File: config.mk
export PLATFORM = asap7
export DESIGN_NAME = advtim_run_ctrl
export DESIGN_NICKNAME = d
export VERILOG_FILES = /design/src/rtl/advtim_run_ctrl.sv
export SDC_FILE = /design/constraint.sdc
export NUM_CORES = 1
export LEC_CHECK = 0
export ABC_CLOCK_PERIOD_IN_PS = 1070
export BUFFER_PORTS_ARGS = -buffer_cell BUFx2_ASAP7_75t_R
export CAP_MARGIN = 20
export CORE_ASPECT_RATIO = 2
export CORE_UTILIZATION = 44
export CORNER = WC
export CTS_CLUSTER_DIAMETER = 50
export DETAILED_ROUTE_END_ITERATION = 12
export PLACE_DENSITY = 0.75
export SETUP_SLACK_MARGIN = 10.0
export SLEW_MARGIN = 20
export SYNTH_ARGS = -nofsm -noshare
export SYNTH_HDL_FRONTEND = slang
export SYNTH_SLANG_ARGS = --single-unit
File: constraint.sdc
# times in ps, capacitances in fF
create_clock -name pe_gen_clk -period 1070 [get_ports pe_gen_clk]
set_input_delay 214 -clock pe_gen_clk [delete_from_list [all_inputs] [get_ports pe_gen_clk]]
set_output_delay 214 -clock pe_gen_clk [all_outputs]
set_load 5 [all_outputs]
File: src/rtl/advtim_run_ctrl.sv
// Run-sequence controller for advtim_cnt_gen.
// Sequences clear/arm/run/gap/done and owns the update and end flags.
module advtim_run_ctrl #(
    parameter int GAP_W = 16
) (
    input  logic             pe_gen_clk,
    input  logic             pe_gen_rstn,
    input  logic             r_cen,
    input  logic             r_opm,
    input  logic             r_ug,
    input  logic             r_udis,
    input  logic             r_urs,
    input  logic [GAP_W-1:0] r_gap,
    input  logic             r_uie,
    input  logic             r_endie,
    input  logic             uif_clr,
    input  logic             endf_clr,
    input  logic             int_status_gen_reload,
    input  logic             pe_gen_tim_end,
    output logic             pe_gen_tim_enable,
    output logic             pe_gen_logic_clr,
    output logic             cfg_update,
    output logic             cen_clr,
    output logic             uif,
    output logic             endf,
    output logic             irq,
    output logic [2:0]       run_state
);

    typedef enum logic [2:0] {
        S_IDLE = 3'd0,
        S_CLR  = 3'd1,
        S_ARM  = 3'd2,
        S_RUN  = 3'd3,
        S_GAP  = 3'd4,
        S_DONE = 3'd5
    } state_t;

    state_t           state_q;
    state_t           state_d;
    logic [GAP_W-1:0] gap_cnt;
    logic             gap_hit;
    logic             rld_uev;
    logic             ug_uev;
    logic             uif_set;

    assign gap_hit = (gap_cnt == r_gap);
    assign rld_uev = int_status_gen_reload & ~r_udis & (state_q == S_RUN);
    assign ug_uev  = r_ug & ~r_cen & (state_q == S_IDLE);
    assign uif_set = rld_uev | (r_ug & ~r_urs);

    // State register; reset drops the generator enable at once.
    always_ff @(posedge pe_gen_clk or negedge pe_gen_rstn) begin
        if (!pe_gen_rstn) begin
            state_q <= S_IDLE;
        end else begin
            state_q <= state_d;
        end
    end

    // Next-state logic; in RUN disable beats ug, which beats tim_end.
    always_comb begin
        state_d = state_q;
        case (state_q)
            S_IDLE: begin
                if (r_cen) begin
                    state_d = S_CLR;
                end
            end
            S_CLR: begin
                state_d = S_ARM;
            end
            S_ARM: begin
                state_d = S_RUN;
            end
            S_RUN: begin
                if (!r_cen) begin
                    state_d = S_IDLE;
                end else if (r_ug) begin
                    state_d = S_CLR;
                end else if (pe_gen_tim_end) begin
                    state_d = r_opm ? S_DONE : S_GAP;
                end
            end
            S_GAP: begin
                if (!r_cen) begin
                    state_d = S_IDLE;
                end else if (gap_hit) begin
                    state_d = S_ARM;
                end
            end
            S_DONE: begin
                if (!r_cen) begin
                    state_d = S_IDLE;
                end
            end
            default: begin
                state_d = S_IDLE;
            end
        endcase
    end

    // Outputs decoded from the registered state plus the update event.
    always_comb begin
        pe_gen_tim_enable = 1'b0;
        pe_gen_logic_clr  = 1'b0;
        cfg_update        = rld_uev | ug_uev;
        case (state_q)
            S_CLR: begin
                pe_gen_logic_clr = 1'b1;
                cfg_update       = 1'b1;
            end
            S_ARM, S_RUN: begin
                pe_gen_tim_enable = 1'b1;
            end
            default: begin
                pe_gen_tim_enable = 1'b0;
            end
        endcase
    end

    // Idle-gap counter restarts from zero on every GAP entry.
    always_ff @(posedge pe_gen_clk or negedge pe_gen_rstn) begin
        if (!pe_gen_rstn) begin
            gap_cnt <= '0;
        end else if (state_q == S_GAP) begin
            gap_cnt <= gap_cnt + 1'b1;
        end else begin
            gap_cnt <= '0;
        end
    end

    // One-cycle software-enable clear on the DONE entry cycle.
    always_ff @(posedge pe_gen_clk or negedge pe_gen_rstn) begin
        if (!pe_gen_rstn) begin
            cen_clr <= 1'b0;
        end else begin
            cen_clr <= (state_d == S_DONE) && (state_q != S_DONE);
        end
    end

    // Sticky flags; a set event wins over a same-cycle clear.
    always_ff @(posedge pe_gen_clk or negedge pe_gen_rstn) begin
        if (!pe_gen_rstn) begin
            uif  <= 1'b0;
            endf <= 1'b0;
        end else begin
            uif  <= uif_set | (uif & ~uif_clr);
            endf <= pe_gen_tim_end | (endf & ~endf_clr);
        end
    end

    assign irq       = (uif & r_uie) | (endf & r_endie);
    assign run_state = state_q;

endmodule

==> metrics, run 1 <==
Synth Area per Inst around 0.15 um^2; Max-Cap Viols 0; global-route wire length before repair approximately 650 um; Yosys warnings 1; Max VDD drop 0.0009386 V; crit path DAT about 400 ps; worst-path maximum fanout 6; Slowest-stage cell, CP DFFASRHQNx1; DRC violations left 0; antenna viol nets, final 0; Yosys top cell area share 0.4294; ys async rst share 1.000; M2 Track Usage GR 0.1268; cell area after placement roughly 25 um^2; Netlist Area Pre-Place around 19 um^2; core area around 43 um^2; register area share after synthesis 0.4294; worst min path class reg2reg; synth cell count leaders DFFASRHQNx1, XOR2x2, AND3x1; RSZ-0062 raised after global routing no; layout net count 220; initial drt markers 14; post-synth top area cell DFFASRHQNx1; clock sinks 22; final core occ 0.5869; aggregate negative setup slack 0 ps; total global-route track usage 0.06813; TritonCTS clock tree done; crit path kind reg2out; Skew-Pair Late Insertion Delay roughly 69 ps; Cell Pwr Density 1785 nW/um^2; Slew Limit Fails 0; Routed WL between 300 and 400 um; CTS Buf Count 3; row count 34; # diodes 0; Hold Fails Final Rpt 0; endpoint class of the critical path output pin; top-level I/O count 39; final instance area approximately 25 um^2; Max Clock Skew roughly 7.6 ps; Post CTS Setup Buffer Count 0; router iterations before antenna repair 3; GR Layer Usage M3 0.1540; PnR worst setup slack ~460 ps; hold slack just over 80 ps; Final HPWL DP 328.8 um; GRT Max-Usage Layer M3; status complete, no violations; Setup WS pre-CTS between 400 and 500 ps; share of cells above drive strength 1 0.4074; Syn-to-layout area delta 28.83%; H-tree depth 1; Vias 1401; vias in the first global route 1443; Port Buffers 38; post-DR wirelength/cell around 1.5 um; delay-heaviest family, CP flip-flops; fmax between 1.5 and 2 GHz; CTS resizes 0; Leakage roughly 230 nW; critical path startpoint category flop; ys flop type DFFASRHQNx1; most frequent cell after synthesis DFFASRHQNx1; Post-Synthesis Cells roughly 130; top cells by area, synth DFFASRHQNx1, XOR2x2, AND3x1, NAND2x1, OR3x1; CTS root buffer BUFx2; Die W 6.697 um; hold buffer count at CTS 0; worst-margin pin slew approximately 210 ps; Die Footprint around 76 um^2; worst path buffer plus inverter count 2; M4 usage 0.02459; critical path cell sequence INVx1, AND3x1, AO33x2, BUFx2; flops & latches, synth 22; clock tree buffer depth 2; Max-slew headroom 0.3480; Clock transition at path regs slightly below 50 ps; Fillers 257; Die Height roughly 11 um; CP Data Required Time 856 ps; post-layout min period 612.9 ps; pin count of the biggest net entering global routing 23; post-synth cell types 28; part of the cycle the worst path needs 0.5728; max incr delay on CP roughly 130 ps; initial core utilization 0.4555; Vias/cell 5.451; total congestion overflow 0; Placer Congestion 0.5430; final setup fails 0
[logic make-up after synthesis]
family / synth area share
buf+inv: 0.03979
flops: 0.4294
simple gates: 0.2980
other cells: 0.002252
compound gates: 0.08183
xor+xnor: 0.1486
[worst register-to-register path: cells and delay by family (launching register included)]
| kind | cells | stage delay [ps] |
|---|---|---|
| AND/OR/NAND/NOR | 4 | 282 |
| XOR/XNOR | 1 | 55 |
| flip-flops | 1 | 130 |
[stage by stage]
step / power [mW] / cells
final: 0.04465 / 257
after global routing: 0.04657 / 257
after CTS: 0.04495 / 257
after detailed placement: 0.03761 / 254
after global placement: 0.03750 / 254
after floorplan: 0.03181 / 152
[cell type report]
class / count / area [um^2] / share of cell area
tie cells: 22 / 0.9623 / 0.03846
repair buffers: 38 / 2.770 / 0.1107
multi-input cells: 93 / 10.26 / 0.4103
inverters: 11 / 0.4811 / 0.01923
well taps: 68 / 1.983 / 0.07925
clock buffers: 3 / 0.2187 / 0.008741
flip-flops and latches: 22 / 8.340 / 0.3333
[layout by cell type, fill, tap and decap left out, types with 2 or more instances in the layout]
cell and count:
OR3x1 6, AND5x1 3, AO21x1 2, DFFASRHQNx1 22, OAI21x1 3, XOR2x2 18, AND4x1 3, BUFx2 41
OR4x1 2, AO221x1 2, AND2x2 5, AND3x1 17, NAND2x1 14, INVx1 11, AO22x1 2, AND3x2 2
OR2x2 4, TIEHIx1 22
[flip-flops by register name, indices dropped and copies added (netlist names)]
signal and cells:
endf 1, uif 1, cen_clr 1, gap_cnt 16, run_state 3
[report_power, final]
| part | internal, mW | total (mW) | switching [mW] |
|---|---|---|---|
| Clock | 0.00228 | 0.00741 | 0.00513 |
| Sequential | 0.0136 | 0.0154 | 0.00176 |
| Combinational | 0.00923 | 0.0218 | 0.0124 |
| Total | 0.0251 | 0.0446 | 0.0193 |
[per-layer routing]
layer	wire length, um	up-vias	part of all wire
M1	-	546	-
M2	117	756	0.29
M3	215	91	0.54
M4	52	8	0.13
M5	12	0	0.030
M6	0	0	0
M7	0	-	0
[path summary, 6_finish.rpt]
kind	start	to	slack, ps	cells after the start
min in group asynchronous	pe_gen_rstn	run_state[2]	155	1
min reg2reg	endf	endf	81	1
max in group asynchronous	pe_gen_rstn	gap_cnt[2]	871	1
min	endf	endf	81	1
max	run_state[0]	cfg_update	457	4
max reg2reg	gap_cnt[1]	gap_cnt[15]	583	5
Power figures use the tool's default switching activity.
==> run 2, diff against run 1 <==
--- a/config.mk
+++ b/config.mk
@@ -5,7 +5,7 @@
 export SDC_FILE = /design/constraint.sdc
 export NUM_CORES = 1
 export LEC_CHECK = 0
-export ABC_CLOCK_PERIOD_IN_PS = 1070
+export ABC_CLOCK_PERIOD_IN_PS = 537
 export BUFFER_PORTS_ARGS = -buffer_cell BUFx2_ASAP7_75t_R
 export CAP_MARGIN = 20
 export CORE_ASPECT_RATIO = 2
@@ -13,7 +13,7 @@
 export CORNER = WC
 export CTS_CLUSTER_DIAMETER = 50
 export DETAILED_ROUTE_END_ITERATION = 12
-export PLACE_DENSITY = 0.75
+export PLACE_DENSITY = 0.78
 export SETUP_SLACK_MARGIN = 10.0
 export SLEW_MARGIN = 20
 export SYNTH_ARGS = -nofsm -noshare
==> constraint.sdc (replaced) <==
# times in ps, capacitances in fF
create_clock -name pe_gen_clk -period 537 [get_ports pe_gen_clk]
set_input_delay 107.4 -clock pe_gen_clk [delete_from_list [all_inputs] [get_ports pe_gen_clk]]
set_output_delay 107.4 -clock pe_gen_clk [all_outputs]
set_load 5 [all_outputs]
==> metrics, run 2 (synthesized netlist as in run 1, its figures left out) <==
pin count of the biggest net entering global routing 23; Leakage 234.1 nW; antenna viol nets, final 0; Die Footprint ~76 um^2; Placed Cells 257; final setup fails 0; largest register by flop count gap_cnt; clock sinks 22; NetSw ~0.040 mW; delay-heaviest family, CP flip-flops; most common cell after layout, fill and taps aside BUFx2; post-DR wirelength/cell approximately 1.6 um; top-level I/O count 39; HP Start endf_clr; router iterations before antenna repair 2; Port Buffers 38; vias in the first global route 1498; total congestion overflow 0; Cell Pwr Density between 3000 and 4000 nW/um^2; CP Data Required Time around 430 ps; GRT Max-Usage Layer M3; Syn-to-layout area delta 30.85%; Post CTS Setup Buffer Count 0; Reg area approximately 8.3 um^2; P_int roughly 0.055 mW; clock tree buffer depth 2; share of cells above drive strength 1 0.4197; crit path kind reg2out; DRC violations left 0; Layout Cells excl Fill between 200 and 300; worst min path class in2reg; Max VDD drop slightly above 0.002 V; Slowest-stage cell, CP DFFASRHQNx1; worst-path maximum fanout 6; post-layout min period 512.9 ps; CTS Buf Count 3; crit path launch run_state[0]; Slew Limit Fails 0; M4 usage 0.02859; Vias 1462; worst path buffer plus inverter count 2; commonest non-fill, non-tap cells in the layout BUFx2, DFFASRHQNx1, TIEHIx1; Multi-input gate area around 10 um^2; worst-margin pin slew around 150 ps; hold buffer count at CTS 0; Clk network pwr share 0.213; Max-Cap Viols 0; sw frac 0.4174; Vias/cell around 5.6; Setup WS pre-CTS around 65 ps; endpoint class of the critical path output pin; CTS root buffer BUFx2; critical path startpoint category flop; critical path cell sequence INVx1, AND3x1, AO33x2, BUFx2; # diodes 0; Fillers between 200 and 250; core area roughly 43 um^2; M2 Track Usage GR 0.1334; layout net count approximately 220; Die Height between 10 and 15 um; PnR worst setup slack 24.09 ps; TritonCTS clock tree done; Placer Congestion between 0.5 and 0.6; Clock transition at path regs between 50 and 60 ps; Final HPWL DP 345.2 um; Skew-Pair Late Insertion Delay roughly 70 ps; global-route wire length before repair between 600 and 700 um; status complete, no violations; crit path DAT 406 ps; RSZ-0062 raised after global routing no; row count 34; Flop pwr share 0.322; Max-slew headroom 0.5342; initial core utilization 0.4555; total global-route track usage 0.06980; number of flip-flops in the largest register 16; Max Clock Skew ~6.4 ps; part of the cycle the worst path needs 0.9551; aggregate negative setup slack 0 ps; max incr delay on CP between 100 and 150 ps; H-tree depth 1; Die W ~6.7 um; GR Layer Usage M3 0.1548; Hold Fails Final Rpt 0; Crit Reg-Reg Startpoint gap_cnt[2]; fmax roughly 1.9 GHz; CTS resizes 0; Comb power frac 0.464; hold slack around 37 ps; initial drt markers 14; Routed WL approximately 410 um
[run 2: changes by cell type in the layout (fill, tap and decap cells not counted)]
cell	before	now
BUFx8	0	1
BUFx2	41	44
[run 2: worst paths after layout]
kind | end | slack (ps) | cells past startpoint
setup / recovery | cfg_update | 24 | 4
min in group asynchronous | gap_cnt[14] | 48 | 1
setup reg to reg | gap_cnt[15] | 61 | 5
hold / removal | endf | 37 | 2
max in group asynchronous | gap_cnt[10] | 448 | 1
hold reg to reg | endf | 82 | 1
[run 2: worst reg2reg max path, delay by kind of cell, from the launching register on]
kind	cells	stage delay [ps]
simple gates	4	277
xor+xnor	1	55
flops	1	124
[run 2: cell type report]
cell class / instances / share of cell area
multi-input cells: 93 / 0.4039
flip-flops and latches: 22 / 0.3282
repair buffers: 41 / 0.1176
well taps: 68 / 0.07803
tie cells: 22 / 0.03787
inverters: 11 / 0.01893
clock buffers: 4 / 0.01549
[run 2: per-layer routing]
| layer | routed length (um) | part of all wire | vias up |
|---|---|---|---|
| M7 | 0 | 0 | - |
| M6 | 0 | 0 | 0 |
| M5 | 10 | 0.024 | 0 |
| M4 | 48 | 0.12 | 17 |
| M3 | 223 | 0.54 | 107 |
| M2 | 128 | 0.31 | 785 |
| M1 | - | - | 553 |
[run 2: power by group through the flow]
stage	clock, mW	combinational (mW)	sequential [mW]
after detailed placement	0	0.0437	0.0314
after global placement	0	0.0432	0.0312
final	0.0202	0.0440	0.0306
after global routing	0.0219	0.0455	0.0307
after CTS	0.0205	0.0439	0.0306
after floorplan	0	0.0324	0.0308
[run 2: metrics by stage]
step | power [mW] | util | area (um^2)
after floorplan | 0.06320 | - | 20.34
final | 0.09483 | 0.5961 | 25.41
after global placement | 0.07446 | 0.5869 | 25.02
after detailed placement | 0.07509 | 0.5869 | 25.02
after global routing | 0.09806 | 0.5961 | 25.41
after CTS | 0.09493 | 0.5961 | 25.41
==> run 3, diff against run 2 <==
--- a/config.mk
+++ b/config.mk
@@ -5,6 +5,7 @@
 export SDC_FILE = /design/constraint.sdc
 export NUM_CORES = 1
 export LEC_CHECK = 0
+export ABC_AREA = 1
 export ABC_CLOCK_PERIOD_IN_PS = 537
 export BUFFER_PORTS_ARGS = -buffer_cell BUFx2_ASAP7_75t_R
 export CAP_MARGIN = 20
@@ -13,7 +14,7 @@
 export CORNER = WC
 export CTS_CLUSTER_DIAMETER = 50
 export DETAILED_ROUTE_END_ITERATION = 12
-export PLACE_DENSITY = 0.78
+export PLACE_DENSITY = 0.77
 export SETUP_SLACK_MARGIN = 10.0
 export SLEW_MARGIN = 20
 export SYNTH_ARGS = -nofsm -noshare
==> metrics, run 3 <==
Final HPWL DP roughly 330 um; top cells by area, synth DFFASRHQNx1, XOR2x2, NAND2x1, NOR2x1, AOI21x1; Die Footprint 84.26 um^2; reg2reg end gap_cnt[9]; initial drt markers 22; Fillers 282; ys flop type DFFASRHQNx1; HP Start endf_clr; Syn-to-layout area delta 26.00%; synth cell count leaders DFFASRHQNx1, INVx1, NAND2x1; ys async rst share 1.000; row count 36; # diodes 0; Crit Reg-Reg Startpoint gap_cnt[0]; largest register by flop count gap_cnt; Max-slew headroom 0.5409; worst-path maximum fanout 5; endpoint class of the critical path output pin; vias in the first global route between 1500 and 2000; flops & latches, synth 22; Slew Limit Fails 0; Leakage 248.7 nW; router iterations before antenna repair 3; fmax around 2.0 GHz; total global-route track usage 0.05849; number of flip-flops in the largest register 16; Placer Congestion ~0.5; top-level I/O count 39; worst-margin pin slew 146.9 ps; most common cell after layout, fill and taps aside BUFx2; core area between 40 and 50 um^2; Skew-Pair Late Insertion Delay around 70 ps; crit path DAT a little under 400 ps; CTS resizes 0; Cell Pwr Density ~3400 nW/um^2; Routed WL ~390 um; initial core utilization 0.4574; most frequent cell after synthesis DFFASRHQNx1; Layout Cells excl Fill approximately 300; global-route wire length before repair about 640 um; Max Clock Skew 6.236 ps; CTS Buf Count 3; Vias 1507; Yosys warnings 1; H-tree depth 1; Synth Area per Inst between 0.1 and 0.15 um^2; share of cells above drive strength 1 0.3739; antenna viol nets, final 0; clock tree buffer depth 2; Die W between 7 and 8 um; CTS root buffer BUFx2; final setup fails 0; Yosys top cell area share 0.3776; Max-Cap Viols 0; Die Height between 10 and 15 um; post-layout min period ~500 ps; Min-Delay Endpoint endf; Post-Synthesis Cells between 150 and 200; total congestion overflow 0; Max VDD drop 0.002264 V; aggregate negative setup slack 0 ps; Port Buffers 38; R2R setup slack ~160 ps; Hold Fails Final Rpt 0; Vias/cell about 5.1; commonest non-fill, non-tap cells in the layout BUFx2, DFFASRHQNx1, TIEHIx1; post-synth cell types 30; part of the cycle the worst path needs 0.9372; register area share after synthesis 0.3776; status complete, no violations; TritonCTS clock tree done; R2R depth 5; DRC violations left 0; Worst Hold Depth 2; crit path kind reg2out; worst min path class in2reg; post-synth top area cell DFFASRHQNx1; Post CTS Setup Buffer Count 0; pin count of the biggest net entering global routing 23; clock sinks 22; RSZ-0062 raised after global routing no; layout net count about 250; CP Data Required Time 430 ps; Netlist Area Pre-Place around 22 um^2; post-DR wirelength/cell about 1.3 um; Placed Cells 289; hold buffer count at CTS 0; critical path startpoint category flop; Clock transition at path regs 55 ps
run 3: cell type report:
cell class	instances	area, um^2	share of cell area
Tie cell	22	0.9623	0.03457
Multi-Input combinational cell	111	12.16	0.4369
Inverter	23	1.064	0.03824
Sequential cell	22	8.340	0.2996
Timing Repair Buffer	41	2.989	0.1074
Tap cell	72	2.100	0.07543
Clock buffer	3	0.2187	0.007858
run 3: kinds of logic after synthesis:
kind of cell,after synthesis,synth area share
AND/OR/NAND/NOR,67,0.2950
AO/OA/AOI/OAI,28,0.1393
buffers and inverters,26,0.06997
flip-flops,22,0.3776
XOR/XNOR,16,0.1162
other,1,0.001980
run 3: per-layer routing:
layer / up-vias / GRT usage / wire length, um
M5: 0 / 0.03224 / 24
M2: 804 / 0.1021 / 118
M3: 71 / 0.1361 / 219
M4: 20 / 0.01032 / 28
M6: 0 / 0 / 0
M1: 612 / - / -
M7: - / 0 / 0
run 3: worst max-delay path by stage:
stage,start,to,slack [ps],cells past startpoint
2_1_floorplan,run_state[1],cfg_update,92,4
3_3_place_gp,run_state[1],cfg_update,112,5
3_5_place_dp,run_state[1],cfg_update,106,5
4_1_cts,run_state[1],cfg_update,18,5
5_1_grt,run_state[1],cfg_update,21,5
6_report,run_state[1],cfg_update,34,5
run 3: report_power, final:
part	leakage, nW	internal (mW)	switching, mW
Sequential	42.2	0.0270	0.00285
Clock	2.83	0.00454	0.0109
Combinational	204	0.0193	0.0285
Total	249	0.0508	0.0423
run 3: critical path, stage by stage, from the launching register on:
cell	delay, ps
DFFASRHQNx1	116
INVx1	47
AND3x1	52
AND3x1	43
OR3x1	26
BUFx2	41
run 3: through the flow:
step             util  power, mW  hold slack [ps]  area (um^2)  setup slack (ps)
6_report       0.5764    0.09340            37.64        27.83             33.74
4_1_cts        0.5734    0.09194            36.72        27.69             17.63
3_5_place_dp   0.5688    0.07700            83.01        27.47             105.9
5_1_grt        0.5764    0.09693            35.18        27.83             20.89
3_3_place_gp   0.5688    0.07678            82.28        27.47             111.9
2_1_floorplan       -    0.06518            79.15        23.01             91.62
